[src/rtl/rs_sec_decoder.sv]
// Single-symbol-correcting Reed-Solomon decoder (roots alpha, alpha^2) over GF(2^SYM_W).
// Define RS_SEC_DECODER_ERR_CNT_EN to add saturating fixed/uncorrectable event counters.
module rs_sec_decoder #(
    parameter int SYM_W     = 3,
    parameter int PRIM_POLY = 11,
    localparam int N        = (1 << SYM_W) - 1
) (
    input  logic                 clk,
    input  logic                 reset,
    input  logic                 in_valid,
    output logic                 in_ready,
    input  logic [N*SYM_W-1:0]   codeword,
    output logic                 out_valid,
    input  logic                 out_ready,
    output logic [N*SYM_W-1:0]   corrected,
    output logic                 err_fixed,
    output logic                 err_uncorr,
    output logic [SYM_W-1:0]     err_pos
`ifdef RS_SEC_DECODER_ERR_CNT_EN
    ,
    output logic [15:0]          fixed_cnt,
    output logic [15:0]          uncorr_cnt
`endif
);

    localparam int               CW_W    = N * SYM_W;
    localparam logic [SYM_W-1:0] POLY_LO = SYM_W'(PRIM_POLY);
    localparam logic [SYM_W-1:0] LAST    = SYM_W'(N);

    typedef enum logic [2:0] {IDLE, SYND, LOCATE, FIX, DONE} state_t;

    function automatic logic [SYM_W-1:0] mul_alpha(input logic [SYM_W-1:0] x);
        return {x[SYM_W-2:0], 1'b0} ^ (x[SYM_W-1] ? POLY_LO : '0);
    endfunction

    function automatic logic [SYM_W-1:0] mul_alpha2(input logic [SYM_W-1:0] x);
        return mul_alpha(mul_alpha(x));
    endfunction

    // Inverse of mul_alpha: an odd value had the reduction polynomial folded in.
    function automatic logic [SYM_W-1:0] div_alpha(input logic [SYM_W-1:0] x);
        logic [SYM_W-1:0] r;
        if (x[0]) begin
            r = (x ^ POLY_LO) >> 1;
            r[SYM_W-1] = 1'b1;
        end else begin
            r = x >> 1;
        end
        return r;
    endfunction

`ifdef RS_SEC_DECODER_ERR_CNT_EN
    function automatic logic [15:0] sat_inc(input logic [15:0] v);
        return (v == 16'hFFFF) ? v : v + 16'd1;
    endfunction
`endif

    state_t           state;
    logic [SYM_W-1:0] cnt;
    logic [CW_W-1:0]  cw_reg;
    logic [SYM_W-1:0] s1;
    logic [SYM_W-1:0] s2;
    logic [SYM_W-1:0] t_acc;
    logic [SYM_W-1:0] y_acc;
    logic             found;
    logic [SYM_W-1:0] loc_pos;
    logic [SYM_W-1:0] loc_val;

    logic [SYM_W-1:0] sym_k;
    logic [CW_W-1:0]  fix_mask;

    always_comb begin
        sym_k    = SYM_W'(cw_reg >> (int'(cnt) * SYM_W));
        fix_mask = CW_W'(loc_val) << (int'(loc_pos) * SYM_W);
    end

    always_ff @(posedge clk) begin
        if (reset) begin
            state      <= IDLE;
            cnt        <= '0;
            in_ready   <= 1'b1;
            out_valid  <= 1'b0;
            err_fixed  <= 1'b0;
            err_uncorr <= 1'b0;
            err_pos    <= '0;
            corrected  <= '0;
`ifdef RS_SEC_DECODER_ERR_CNT_EN
            fixed_cnt  <= '0;
            uncorr_cnt <= '0;
`endif
        end else begin
            case (state)
                IDLE: begin
                    if (in_valid) begin
                        cw_reg   <= codeword;
                        s1       <= '0;
                        s2       <= '0;
                        cnt      <= SYM_W'(N - 1);
                        in_ready <= 1'b0;
                        state    <= SYND;
                    end
                end

                // ---- syndrome stage: Horner, highest-index symbol first
                SYND: begin
                    s1 <= mul_alpha(s1) ^ sym_k;
                    s2 <= mul_alpha2(s2) ^ sym_k;
                    if (cnt == '0) begin
                        state <= LOCATE;
                    end else begin
                        cnt <= cnt - 1'b1;
                    end
                end

                // ---- locate stage: cnt==0 seeds T/Y, cnt==j+1 tests position j
                LOCATE: begin
                    if (cnt == '0) begin
                        t_acc   <= s1;
                        y_acc   <= s1;
                        found   <= 1'b0;
                        loc_pos <= '0;
                        loc_val <= '0;
                    end else begin
                        if (!found && (t_acc == s2)) begin
                            found   <= 1'b1;
                            loc_pos <= cnt - 1'b1;
                            loc_val <= y_acc;
                        end
                        t_acc <= mul_alpha(t_acc);
                        y_acc <= div_alpha(y_acc);
                    end
                    if (cnt == LAST) begin
                        state <= FIX;
                    end else begin
                        cnt <= cnt + 1'b1;
                    end
                end

                // ---- fix stage: classify and register the result
                FIX: begin
                    if ((s1 == '0) && (s2 == '0)) begin
                        corrected  <= cw_reg;
                        err_fixed  <= 1'b0;
                        err_uncorr <= 1'b0;
                        err_pos    <= '0;
                    end else if ((s1 != '0) && (s2 != '0) && found) begin
                        corrected  <= cw_reg ^ fix_mask;
                        err_fixed  <= 1'b1;
                        err_uncorr <= 1'b0;
                        err_pos    <= loc_pos;
                    end else begin
                        corrected  <= cw_reg;
                        err_fixed  <= 1'b0;
                        err_uncorr <= 1'b1;
                        err_pos    <= '0;
                    end
                    out_valid <= 1'b1;
                    state     <= DONE;
                end

                DONE: begin
                    if (out_ready) begin
                        out_valid <= 1'b0;
                        in_ready  <= 1'b1;
                        state     <= IDLE;
`ifdef RS_SEC_DECODER_ERR_CNT_EN
                        if (err_fixed) fixed_cnt <= sat_inc(fixed_cnt);
                        if (err_uncorr) uncorr_cnt <= sat_inc(uncorr_cnt);
`endif
                    end
                end

                default: state <= IDLE;
            endcase
        end
    end

endmodule

[config.mk]
export PLATFORM = ihp-sg13g2
export DESIGN_NAME = rs_sec_decoder
export DESIGN_NICKNAME = d
export VERILOG_FILES = /design/src/rtl/rs_sec_decoder.sv
export SDC_FILE = /design/constraint.sdc
export NUM_CORES = 1
export LEC_CHECK = 0
export ABC_AREA = 1
export BUFFER_PORTS_ARGS = -buffer_cell sg13g2_buf_2
export CORE_MARGIN = 20
export CORE_UTILIZATION = 35
export DETAILED_ROUTE_END_ITERATION = 7
export PLACE_DENSITY = 0.55
export SLEW_MARGIN = 40
export SYNTH_ARGS = -nofsm -noshare
export SYNTH_HDL_FRONTEND = slang
export SYNTH_SLANG_ARGS = --single-unit
[constraint.sdc]
create_clock -name clk -period 1.26 [get_ports clk]
set_input_delay 0.315 -clock clk [delete_from_list [all_inputs] [get_ports clk]]
set_output_delay 0.315 -clock clk [all_outputs]
set_load 0.005 [all_outputs]
## After elaboration in Yosys (flattened, before gate mapping)

Index checks and enable logic that the tools add are counted.

- Register bits after elaboration: 74
- Input bits: 25
- Output and inout bits: 28
- Logic and storage cells: 102

- Add/sub/neg operators: 2
- Multiply operators: 2
- Equal/unequal tests: 12
- Shift-type cells: 2
- Multiplexer cells: 35
- Bitwise operators: 9
- Reductions and logical operators: 24

Operator list:

| operator | number |
|---|---|
| 3-bit two-way mux | 15 |
| 21-bit two-way mux | 2 |
| 3-bit by 5-bit left shift with 21-bit output | 1 |
| 21-bit by 5-bit >> shifter with 3-bit output | 1 |
| 21-bit XOR | 1 |
| 3-bit one-hot mux with 5 select lines | 1 |
| 3-bit logical NOT | 4 |
| 2-bit inequality test, second input constant | 6 |
| 3-bit one-hot mux with 2 select lines | 2 |
| 3-bit AND reduction | 4 |
| 3-bit by 2-bit XOR with 3-bit output | 4 |
| 3-bit by 2-bit multiplier with 5-bit output, second input constant | 2 |
| 3-bit one-hot mux with 3 select lines | 1 |
| 3-bit nonzero test | 3 |
| 1-bit two-way mux | 8 |
| 2-bit two-way mux | 4 |
| 4-bit AND reduction | 2 |
| 2-bit nonzero test | 4 |
| 3-bit by 2-bit == test with 1-bit output, second input constant | 2 |
| 3-bit == test, second input constant | 2 |
| 3-bit XOR | 2 |
| 1-bit logical AND | 4 |
| 1-bit one-hot mux with 2 select lines | 2 |
| 2-bit AND reduction | 2 |
| 7 further kinds | 7 |

## Longest topological paths before layout

Gate-level depths: netlist of run 1.

- Word-level depth: 6
- Mapped depth: 11
- Mapped depth without buffers: 9

## Least setup slack after synthesis of run 1

No wires, ideal clock.

- Path kind: reg-to-reg
- From: register cnt[1]
- To: register state[0]
- Library setup time: 0.123 ns
- Data arrival time: 0.882 ns
- Required time: 1.137 ns
- Setup slack: 0.256 ns
- Cell stages (with the launch flop): 11
- Path buffers: 1
- Clock period less this slack: 1.004 ns
- Cells stage by stage: dfrbpq_1 buf_16 inv_16 nand2_2 nor2_2 inv_8 nand2_2 nand2_2 nor2_2 nand3b_1 a21oi_1

- Word-level cells in the longest chain between the ends: 3
- Elaborated cells between the ends (all ways): 5
- Those cells by class: eq/ne (3); reduce/logical (2)

Ends and longest elaborated chain:

| what | RTL line | RTL |
|---|---|---|
| start: declaration | 59 | `logic [SYM_W-1:0] cnt;` |
| start signal: assignment | 98 | `cnt <= SYM_W'(N - 1);` |
| start signal: assignment | 111 | `cnt <= cnt - 1'b1;` |
| start signal: assignment | 135 | `cnt <= cnt + 1'b1;` |
| 3-bit == test / 3-bit logical NOT (equally long branches) | 132, 108 |  |
| 2-bit inequality test (no line) | -- |  |
| 4-bit AND reduction (no line) * | -- |  |
| end signal: assignment | 133 | `state <= FIX;` |
| end signal: assignment | 158 | `state <= DONE;` |
| end signal: assignment | 165 | `state <= IDLE;` |
| end: declaration | 58 | `state_t state;` |

Every way passes the cells marked *; elsewhere a longest branch is shown, timed or not.
A chain may end at the register's enable or synchronous reset.

## Worst setup path in the final report of run 1

Ends and elaborated chain as after synthesis.

==> metrics, run 1 <==
status complete, but fails checks; violated checks max-fanout violations; design area approximately 9600 um^2; DP Area between 8000 and 9000 um^2; R2R Setup Slk about 0.10 ns; pin count of the biggest net entering global routing 17; min cycle time layout between 1 and 1.5 ns; Die Span Y approximately 190 um; Startpoint Class flop; n_taps 0; #FFs+latches synth 74; clock root buffer buf_8; yosys warns 1; Final period util 0.920; Port Buffers 52; Antenna Nets Post-Route 0; clock latency on the worst-skew pair 0.29 ns; grt Metal4 use 0; die area approximately 35000 um^2; GRT overflow 0; number of DRC markers in iteration 0 ~150; CP required ~1.4 ns; via count 3619; placed instance count around 650; clock tree from TritonCTS done; clock buffer depth 2; TritonCTS Buffers 17; # setup viols final 0; post-synth top area cell dfrbpq_1; global-route wire length before repair approximately 24 mm; vias per cell roughly 5.3; drt first pass iters 4; average cell area after synthesis about 15 um^2; Tightest Hold Check Type input port to flop; setup TNS 0 ns; drt wl/cell 22.6 um; vias in the first global route approximately 3.8k; Fin Clk Skew ~0.004 ns; Remaining DRCs 0; Worst Setup End Kind flop; Max-Cap Viols 0; Seq/Total Area, Yosys 0.477; nets 700; Clock Sinks 74; Reg clk slew, reported paths 0.03 ns; Non-Filler Instances roughly 680; Ant. Diodes 0; Synth Cell Area 7600 um^2; Core ar. around 21000 um^2; Max Clk Rate about 860 MHz; Metal2 Usage GRT 0.153; cell mode on critical path nand2_2; initial antenna violation count 0; Seq. cell area approximately 3600 um^2; Worst Path Arrival approximately 1.3 ns; synth unique cells 33; Initial Util 0.360; CP max FO 4; share of cells above drive strength 1 0.180; Max Transition Viols Final 0; grt peak-use layer Metal2; final hold slack approximately 0.20 ns; max-fanout violation count 1; Metal3 GRT Util 0.0961; Peak VDD IR 7.84 mV; leading post-synthesis cells by cell area dfrbpq_1 (48%), nand2_1 (9.5%), a21oi_1 (6.3%); Fillers 1313; Crit path buffers/inverters 0; hpwl dp roughly 12 mm; Multi-input gate area approximately 3200 um^2; Most used DFF post-synth dfrbpq_1; Syn-to-layout area delta 25.9%; Row Count 38; CTS H-Tree Depth 4; Largest delay share family, worst path simple AND/OR/NAND/NOR gates; post-synth top area share 0.477; Die W between 150 and 200 um; slew of the pin with the lowest slew margin between 0.2 and 0.25 ns; # IOs between 50 and 60; Final Hold Fails 0; total length of routed wires ~15 mm; All-Layer GR Usage 0.0607; pwr dens around 1100 nW/um^2; Pleak between 700 and 800 nW; critical path type flop to flop; max incr delay on CP between 0.3 and 0.4 ns; Max stage delay cell, worst path dfrbpq_1; Mapped Cells 506; final estimated routing congestion in global placement slightly above 0.5; crit-path cells nand2_2 > o21ai_1 > nand2_2 > nor2_2 > nand3b_1 > a21oi_1; relative max-transition margin 0.902
-- layout make-up --
class / count / area share
repair buffers: 103 / 0.108
clock buffers: 17 / 0.0783
tie cells: 74 / 0.0561
multi-input cells: 343 / 0.330
clock inverters: 6 / 0.00341
inverters: 62 / 0.0438
flip-flops and latches: 74 / 0.379
-- kinds of logic after synthesis --
family          after synthesis  share of synthesized area
simple gates                229                      0.255
compound gates               90                      0.111
buf+inv                      88                      0.108
flops                        74                      0.477
xor+xnor                     20                     0.0382
mux                           4                    0.00955
other cells                   1                   0.000955
-- worst paths after layout --
kind                                         startpoint                      end  cells past startpoint
worst max register to register      cnt[1]$_SDFFE_PP0P_    state[0]$_SDFFE_PP0P_                      6
worst min-delay path                              reset    state[0]$_SDFFE_PP0P_                      2
worst min register to register  err_pos[2]$_SDFFE_PP0P_  err_pos[2]$_SDFFE_PP0P_                      2
worst max-delay path                cnt[1]$_SDFFE_PP0P_    state[0]$_SDFFE_PP0P_                      6
-- per-layer routing --
layer / part of all wire / routed length (um)
Metal5: 0 / 0
Metal4: 0.018 / 279
Metal3: 0.43 / 6650
Metal2: 0.55 / 8380
-- power breakdown --
| part | internal, mW | switching, mW | total (mW) |
|---|---|---|---|
| Clock | 1.91 | 0.806 | 2.72 |
| Sequential | 4.19 | 0.400 | 4.59 |
| Combinational | 1.13 | 1.64 | 2.76 |
-- cells in the final DEF (no fill, tap or decap), types with 16 or more instances in the layout --
cell | synthesis | routed
nand2_1 | 99 | 99
tiehi | 1 | 74
o21ai_1 | 27 | 27
nand3_1 | 26 | 26
dfrbpq_1 | 74 | 71
nor2_1 | 36 | 36
a21oi_1 | 53 | 51
nor2b_1 | 19 | 19
inv_1 | 55 | 61
buf_1 | 7 | 32
buf_2 | 7 | 58
buf_16 | 2 | 16
-- Yosys cell counts (all sizes together) (5+ instances only) --
library cell / n
a21oi: 53
a22oi: 8
dfrbpq: 74
inv: 62
nor2: 45
nand2b: 5
nand4: 13
xnor2: 11
nor3: 12
o21ai: 27
buf: 26
xor2: 9
nor2b: 19
nand2: 105
nand3: 26
-- metrics by stage --
step	utilization	worst slack [ns]	total power, mW
global placement	0.414	0.0776	7.31
CTS	0.451	0.0799	10.1
detailed placement	0.414	0.0521	7.35
global route	0.453	-0.00708	10.6
finish	0.453	0.101	10.1
floorplan	-	0.256	6.54
-- repair_timing --
action                                  4_1_cts  5_1_grt
hold buffers                                  0        0
gates resized for setup                       0        7
endpoints found under the hold margin         0        0
setup buffers                                 0        3
endpoints found under the setup margin        0       19
(Power assumes the default switching activity.)
==> run 2: changes to the inputs <==
--- a/config.mk
+++ b/config.mk
@@ -7,10 +7,12 @@
 export LEC_CHECK = 0
 export ABC_AREA = 1
 export BUFFER_PORTS_ARGS = -buffer_cell sg13g2_buf_2
+export CELL_PAD_IN_SITES_DETAIL_PLACEMENT = 2
+export CELL_PAD_IN_SITES_GLOBAL_PLACEMENT = 2
 export CORE_MARGIN = 20
 export CORE_UTILIZATION = 35
 export DETAILED_ROUTE_END_ITERATION = 7
-export PLACE_DENSITY = 0.55
+export PLACE_DENSITY = 0.78
 export SLEW_MARGIN = 40
 export SYNTH_ARGS = -nofsm -noshare
 export SYNTH_HDL_FRONTEND = slang
==> metrics, run 2 (synthesis gave the netlist of run 1 again) <==
status complete, but fails checks (unchanged); violated checks max-fanout violations (unchanged); final estimated routing congestion in global placement 0.503 (was 0.504); Startpoint Class flop (unchanged); critical path type flop to flop (unchanged); clock root buffer buf_8 (unchanged); CP Launch Point s2[2]$_SDFFCE_PN0P_ (was cnt[1]$_SDFFE_PP0P_); Pleak 757 nW (was 769 nW); Initial Util 0.360 (unchanged); Worst Path Arrival 1.39 ns (was 1.32 ns); All-Layer GR Usage 0.0694 (was 0.0607); share of cells above drive strength 1 0.181 (was 0.180); GRT overflow 0 (unchanged); Final period util 0.961 (was 0.920); Syn-to-layout area delta 26.2% (was 25.9%); worst hold endpoint state[2]$_SDFFE_PP0P_ (was state[0]$_SDFFE_PP0P_); clock tree from TritonCTS done (unchanged); Row Count 38 (unchanged); setup slack after layout 0.0494 ns (was 0.101 ns); relative max-transition margin 0.897 (was 0.902); most frequent cells in the layout nand2_1 (97), tiehi (74), dfrbpq_1 (72) (was nand2_1 (99), tiehi (74), dfrbpq_1 (71)); RSZ-0062 raised after global routing true; clock latency on the worst-skew pair 0.30 ns (was 0.29 ns); crit-path cells nor2_1 > nand2_2 > nand2_2 > nor3_2 > buf_4 > nand3_1 > nand2_1 > nand2_1 > nor2b_1 > nor2b_1 (was nand2_2 > o21ai_1 > nand2_2 > nor2_2 > nand3b_1 > a21oi_1); Fin Clk Skew 0.00255 ns (was 0.00401 ns); Core ar. 21100 um^2 (unchanged); vias per cell 5.51 (was 5.33); pwr dens 1070 nW/um^2 (was 1050 nW/um^2); drt first pass iters 4 (unchanged); # setup viols final 0 (unchanged); Max stage delay cell, worst path dfrbpq_2 (was dfrbpq_1); Worst R2R End corrected[11]$_SDFFE_PP0P_ (was state[0]$_SDFFE_PP0P_); drt wl/cell 26.4 um (was 22.6 um); CP max FO 8 (was 4); Final Hold Fails 0 (unchanged); most common cell after layout, fill and taps aside nand2_1 (unchanged); Ant. Diodes 0 (unchanged); Peak VDD IR 29.3 mV (was 7.84 mV); Clock Sinks 74 (unchanged); final core utilization 0.455 (was 0.453); via count 3774 (was 3619); Die W 187 um (unchanged); clock buffer depth 2 (unchanged); Remaining DRCs 0 (unchanged); Max Clk Rate 826 MHz (was 863 MHz); total length of routed wires 18.1 mm (was 15.3 mm); number of DRC markers in iteration 0 169 (was 154); pin count of the biggest net entering global routing 17 (unchanged); Port Buffers 52 (unchanged); Worst Setup End Kind flop (unchanged); vias in the first global route 4113 (was 3768); max-fanout violation count 1 (unchanged); Max Transition Viols Final 0 (unchanged); CP required 1.44 ns (was 1.42 ns); Reg2Reg Depth 10 (was 6); CTS H-Tree Depth 4 (unchanged); n_taps 0 (unchanged); die area 35100 um^2 (unchanged); pre-CTS setup slack -0.00216 ns (was 0.0521 ns); design area 9590 um^2 (was 9570 um^2); hold_buf cts 0 (unchanged); nets 706 (was 700); Die Span Y 187 um (unchanged); hpwl dp 14.3 mm (was 12.4 mm); initial antenna violation count 0 (unchanged); Antenna Nets Post-Route 0 (unchanged); min cycle time layout 1.21 ns (was 1.16 ns); TritonCTS Buffers 17 (unchanged); Tightest Hold Check Type input port to flop (unchanged); DP Area 8620 um^2 (was 8740 um^2); max incr delay on CP 0.20 ns (was 0.33 ns); R2R Setup Slk 0.05 ns (was 0.10 ns); global-route wire length before repair 27.8 mm (was 24.2 mm); Min-Delay Path Depth 2 (unchanged); Max-Cap Viols 0 (unchanged); RR Startpoint s2[2]$_SDFFCE_PN0P_ (was cnt[1]$_SDFFE_PP0P_); slew of the pin with the lowest slew margin 0.257 ns (was 0.246 ns); Reg clk slew, reported paths 0.03 ns (about the same); total power 10.3 mW (was 10.1 mW); min-delay src reset (unchanged); # IOs 53 (unchanged)
## run 2: changes by cell type in the layout (fill, tap and decap cells not counted)
cell | before | now
a21oi_1 | 51 | 52
nor3_2 | 6 | 5
nor3_1 | 6 | 7
nand2_2 | 6 | 8
buf_2 | 58 | 59
buf_8 | 11 | 8
dfrbpq_2 | 3 | 2
a21oi_2 | 2 | 1
dfrbpq_1 | 71 | 72
buf_4 | 3 | 8
nand2_1 | 99 | 97
buf_1 | 32 | 35
## run 2: worst max path at each step
stage / endpoint / slack, ns / cells after the start
floorplan: state[0]$_SDFFE_PP0P_ / 0.26 / 10
global placement: corrected[14]$_SDFFE_PP0P_ / 0.03 / 8
detailed placement: corrected[14]$_SDFFE_PP0P_ / -0.002 / 8
CTS: corrected[11]$_SDFFE_PP0P_ / 0.01 / 10
global route: corrected[10]$_SDFFE_PP0P_ / -0.05 / 10
finish: corrected[11]$_SDFFE_PP0P_ / 0.05 / 10
## run 2: critical path: cells and delay by family, from the launching register on
| family | cells | cell delay, ns |
|---|---|---|
| buffers and inverters | 1 | 0.17 |
| AND/OR/NAND/NOR | 9 | 0.73 |
| flip-flops | 1 | 0.20 |
## run 2: power by group
group | internal (mW) | total (mW) | switching (mW)
Clock | 1.91 | 2.75 | 0.835
Combinational | 1.13 | 2.93 | 1.81
Sequential | 4.19 | 4.59 | 0.402
Total | 7.23 | 10.3 | 3.04
## run 2: repair_timing
action,CTS,global route
resized for setup,0,15
cloned,0,0
pin swaps,2,3
endpoints found under the setup margin,3,38
setup buffers,6,6
## run 2: metrics by stage
| stage | setup TNS (ns) | instances | hold WS (ns) |
|---|---|---|---|
| after floorplan | 0 | 579 | 0.275 |
| after global placement | 0 | 650 | 0.296 |
| after detailed placement | -0.00216 | 650 | 0.303 |
| after CTS | 0 | 679 | 0.162 |
| after global routing | -0.271 | 685 | 0.189 |
| final | 0 | 685 | 0.199 |
## run 2: area by class of cell
| cell class | instances | area [um^2] |
|---|---|---|
| Inverter | 62 | 419 |
| Multi-Input combinational cell | 343 | 3160 |
| Tie cell | 74 | 537 |
| Fill cell | 1420 | 11500 |
| Clock buffer | 17 | 749 |
| Clock inverter | 6 | 32.7 |
| Sequential cell | 74 | 3630 |
| Timing Repair Buffer | 109 | 1070 |
## run 2: per-layer routing
| metal | part of all wire | up-vias | routed length, um | track usage |
|---|---|---|---|---|
| Metal1 | - | 1972 | - | - |
| Metal2 | 0.56 | 1751 | 10200 | 0.180 |
| Metal3 | 0.42 | 51 | 7570 | 0.106 |
| Metal4 | 0.018 | 0 | 317 | 0.000631 |
| Metal5 | 0 | - | 0 | 0 |
==> run 3: changes to the inputs <==
==> constraint.sdc (replaced) <==
create_clock -name clk -period 1.26 [get_ports clk]
set_input_delay 0.063 -clock clk [delete_from_list [all_inputs] [get_ports clk]]
set_output_delay 0.063 -clock clk [all_outputs]
set_load 0.005 [all_outputs]
==> metrics, run 3 (synthesis gave the netlist of run 1 again) <==
relative max-transition margin 0.898 (was 0.897); Worst R2R End found$_SDFFCE_PP0P_ (was corrected[11]$_SDFFE_PP0P_); Min-Delay Path Depth 4 (was 2); Peak VDD IR 19.4 mV (was 29.3 mV); most frequent cells in the layout nand2_1 (95), tiehi (74), dfrbpq_1 (72) (was nand2_1 (97), tiehi (74), dfrbpq_1 (72)); pwr dens 1040 nW/um^2 (was 1070 nW/um^2); Metal3 GRT Util 0.106 (about the same); Crit path depth 11 (was 10); Die W 187 um (unchanged); Pleak 739 nW (was 757 nW); Gate power share 0.296 (was 0.285); Initial Util 0.360 (unchanged); hpwl dp 14.4 mm (was 14.3 mm); sequential share of power 0.441 (was 0.447); CP max FO 8 (unchanged); total length of routed wires 19.1 mm (was 18.1 mm); Clock Sinks 74 (unchanged); slew of the pin with the lowest slew margin 0.256 ns (was 0.257 ns); max-fanout violation count 1 (unchanged); total power 10.4 mW (was 10.3 mW); TritonCTS Buffers 17 (unchanged); violated checks max-fanout violations (unchanged); clock buffer depth 2 (unchanged); Metal2 Usage GRT 0.195 (was 0.180); min cycle time layout 1.19 ns (was 1.21 ns); Remaining DRCs 0 (unchanged); grt peak-use layer Metal2 (unchanged); pre-CTS setup slack -0.00979 ns (was -0.00216 ns); final estimated routing congestion in global placement 0.496 (was 0.503); Core ar. 21100 um^2 (unchanged); drt wl/cell 26.8 um (was 26.4 um); # IOs 53 (unchanged); Max-Cap Viols 0 (unchanged); vias per cell 5.40 (was 5.51); pin count of the biggest net entering global routing 17 (unchanged); number of DRC markers in iteration 0 128 (was 169); Tightest Hold Check Type input port to flop (unchanged); Max Clk Rate 840 MHz (was 826 MHz); die area 35100 um^2 (unchanged); R2R Setup Slk 0.07 ns (was 0.05 ns); Row Count 38 (unchanged); Max Transition Viols Final 0 (unchanged); Syn-to-layout area delta 31.4% (was 26.2%); drt first pass iters 4 (unchanged); Die Span Y 187 um (unchanged); share of cells above drive strength 1 0.175 (was 0.181); setup TNS 0 ns (unchanged); sw power 3.10 mW (was 3.04 mW); Final Hold Fails 0 (unchanged); All-Layer GR Usage 0.0727 (was 0.0694); Max stage delay cell, worst path dfrbpq_1 (was dfrbpq_2); Clk pwr share 0.264 (was 0.267); n_taps 0 (unchanged); final hold slack 0.0493 ns (was 0.199 ns); crit-path cells buf_1 > inv_1 > nand2_1 > nand3_1 > nor4_2 > nor2_2 > nor2_2 > buf_8 > inv_4 > nand2_1 > nand2_1 (was nor2_1 > nand2_2 > nand2_2 > nor3_2 > buf_4 > nand3_1 > nand2_1 > nand2_1 > nor2b_1 > nor2b_1); grt Metal4 use 0 (was 0.000631); critical path type flop to flop (unchanged); Crit path buffers/inverters 4 (was 1); min-delay src out_ready (was reset); Worst Path Arrival 1.37 ns (was 1.39 ns); Startpoint Class flop (unchanged); cell mode on critical path nand2_1; GRT overflow 0 (unchanged); Final period util 0.944 (was 0.961); global-route wire length before repair 28.9 mm (was 27.8 mm); Largest delay share family, worst path simple AND/OR/NAND/NOR gates (unchanged); Non-Filler Instances 713 (was 685); Worst Setup End Kind flop (unchanged); Multi-input gate area 3160 um^2 (about the same); max incr delay on CP 0.20 ns (about the same); worst hold endpoint state[2]$_SDFFE_PP0P_ (unchanged); Reg2Reg Depth 11 (was 10); Ant. Diodes 0 (unchanged); vias in the first global route 4172 (was 4113); Int Pwr 7.32 mW (was 7.23 mW); Reg clk slew, reported paths 0.03 ns (about the same); # setup viols final 0 (unchanged); nets 734 (was 706); Seq. cell area 3630 um^2 (unchanged); status complete, but fails checks (unchanged); Fin Clk Skew 0.00489 ns (was 0.00255 ns); CTS H-Tree Depth 4 (unchanged); clock root buffer buf_8 (unchanged); Antenna Nets Post-Route 0 (unchanged); Fillers 1405 (was 1420); clock tree from TritonCTS done (unchanged); RR Startpoint s2[0]$_SDFFCE_PN0P_ (was s2[2]$_SDFFCE_PN0P_); setup slack after layout 0.0701 ns (was 0.0494 ns); CP required 1.44 ns (about the same); most common cell after layout, fill and taps aside nand2_1 (unchanged); via count 3853 (was 3774); Port Buffers 52 (unchanged); switching share of power 0.297 (was 0.296); placed instance count 654 (was 650); clock latency on the worst-skew pair 0.30 ns (about the same); initial antenna violation count 0 (unchanged)
[run 3: cell types whose count changed in the layout (fill, tap and decap cells not counted), sizes merged]
cell,change
dlygate4sd3,+22
buf,+6
[run 3: through the flow]
stage	instance area, um^2	utilization
after global routing	9980	0.473
final	9980	0.473
after global placement	8610	0.408
after CTS	9780	0.464
after detailed placement	8610	0.408
after floorplan	8130	-
[run 3: worst max path at each step]
stage | startpoint | endpoint
after floorplan | cnt[1]$_SDFFE_PP0P_ | state[0]$_SDFFE_PP0P_
after global placement | state[0]$_SDFFE_PP0P_ | corrected[2]$_SDFFE_PP0P_
after detailed placement | state[0]$_SDFFE_PP0P_ | corrected[17]$_SDFFE_PP0P_
after CTS | s2[0]$_SDFFCE_PN0P_ | loc_val[2]$_SDFFCE_PP0P_
after global routing | s2[0]$_SDFFCE_PN0P_ | loc_pos[1]$_SDFFCE_PP0P_
final | s2[0]$_SDFFCE_PN0P_ | found$_SDFFCE_PP0P_
[run 3: area by class of cell]
cell class | instances | area share
Clock buffer | 17 | 0.0751
Clock inverter | 6 | 0.00327
Inverter | 62 | 0.0422
Multi-Input combinational cell | 343 | 0.317
Sequential cell | 74 | 0.364
Tie cell | 74 | 0.0538
Timing Repair Buffer | 137 | 0.145
[run 3: layer usage]
layer / routed length, um / part of all wire
Metal5: 0 / 0
Metal4: 317 / 0.017
Metal3: 7580 / 0.40
Metal2: 11200 / 0.59
[run 3: power groups by stage]
| stage | Clock [mW] | Sequential [mW] | Combinational [mW] |
|---|---|---|---|
| after CTS | 2.79 | 4.59 | 2.89 |
| final | 2.75 | 4.59 | 3.08 |
| after detailed placement | 0 | 4.62 | 2.80 |
| after global placement | 0 | 4.59 | 2.68 |
| after floorplan | 0 | 4.45 | 2.09 |
| after global routing | 2.90 | 4.66 | 3.44 |
[run 3: what timing repair did]
action | in CTS | in global routing
gates resized for setup | 2 | 13
endpoints found under the setup margin | 5 | 35
pin swaps | 1 | 7
cloned | 0 | 0
setup buffers | 3 | 11
hold endpoints to repair | 22 | 0
hold buffers | 22 | 0
[run 3: tightest hold or removal path, cell delays in order]
cell and delay [ns]:
buf_2 0.05, inv_1 0.04, nand4_1 0.07, a21oi_1 0.08
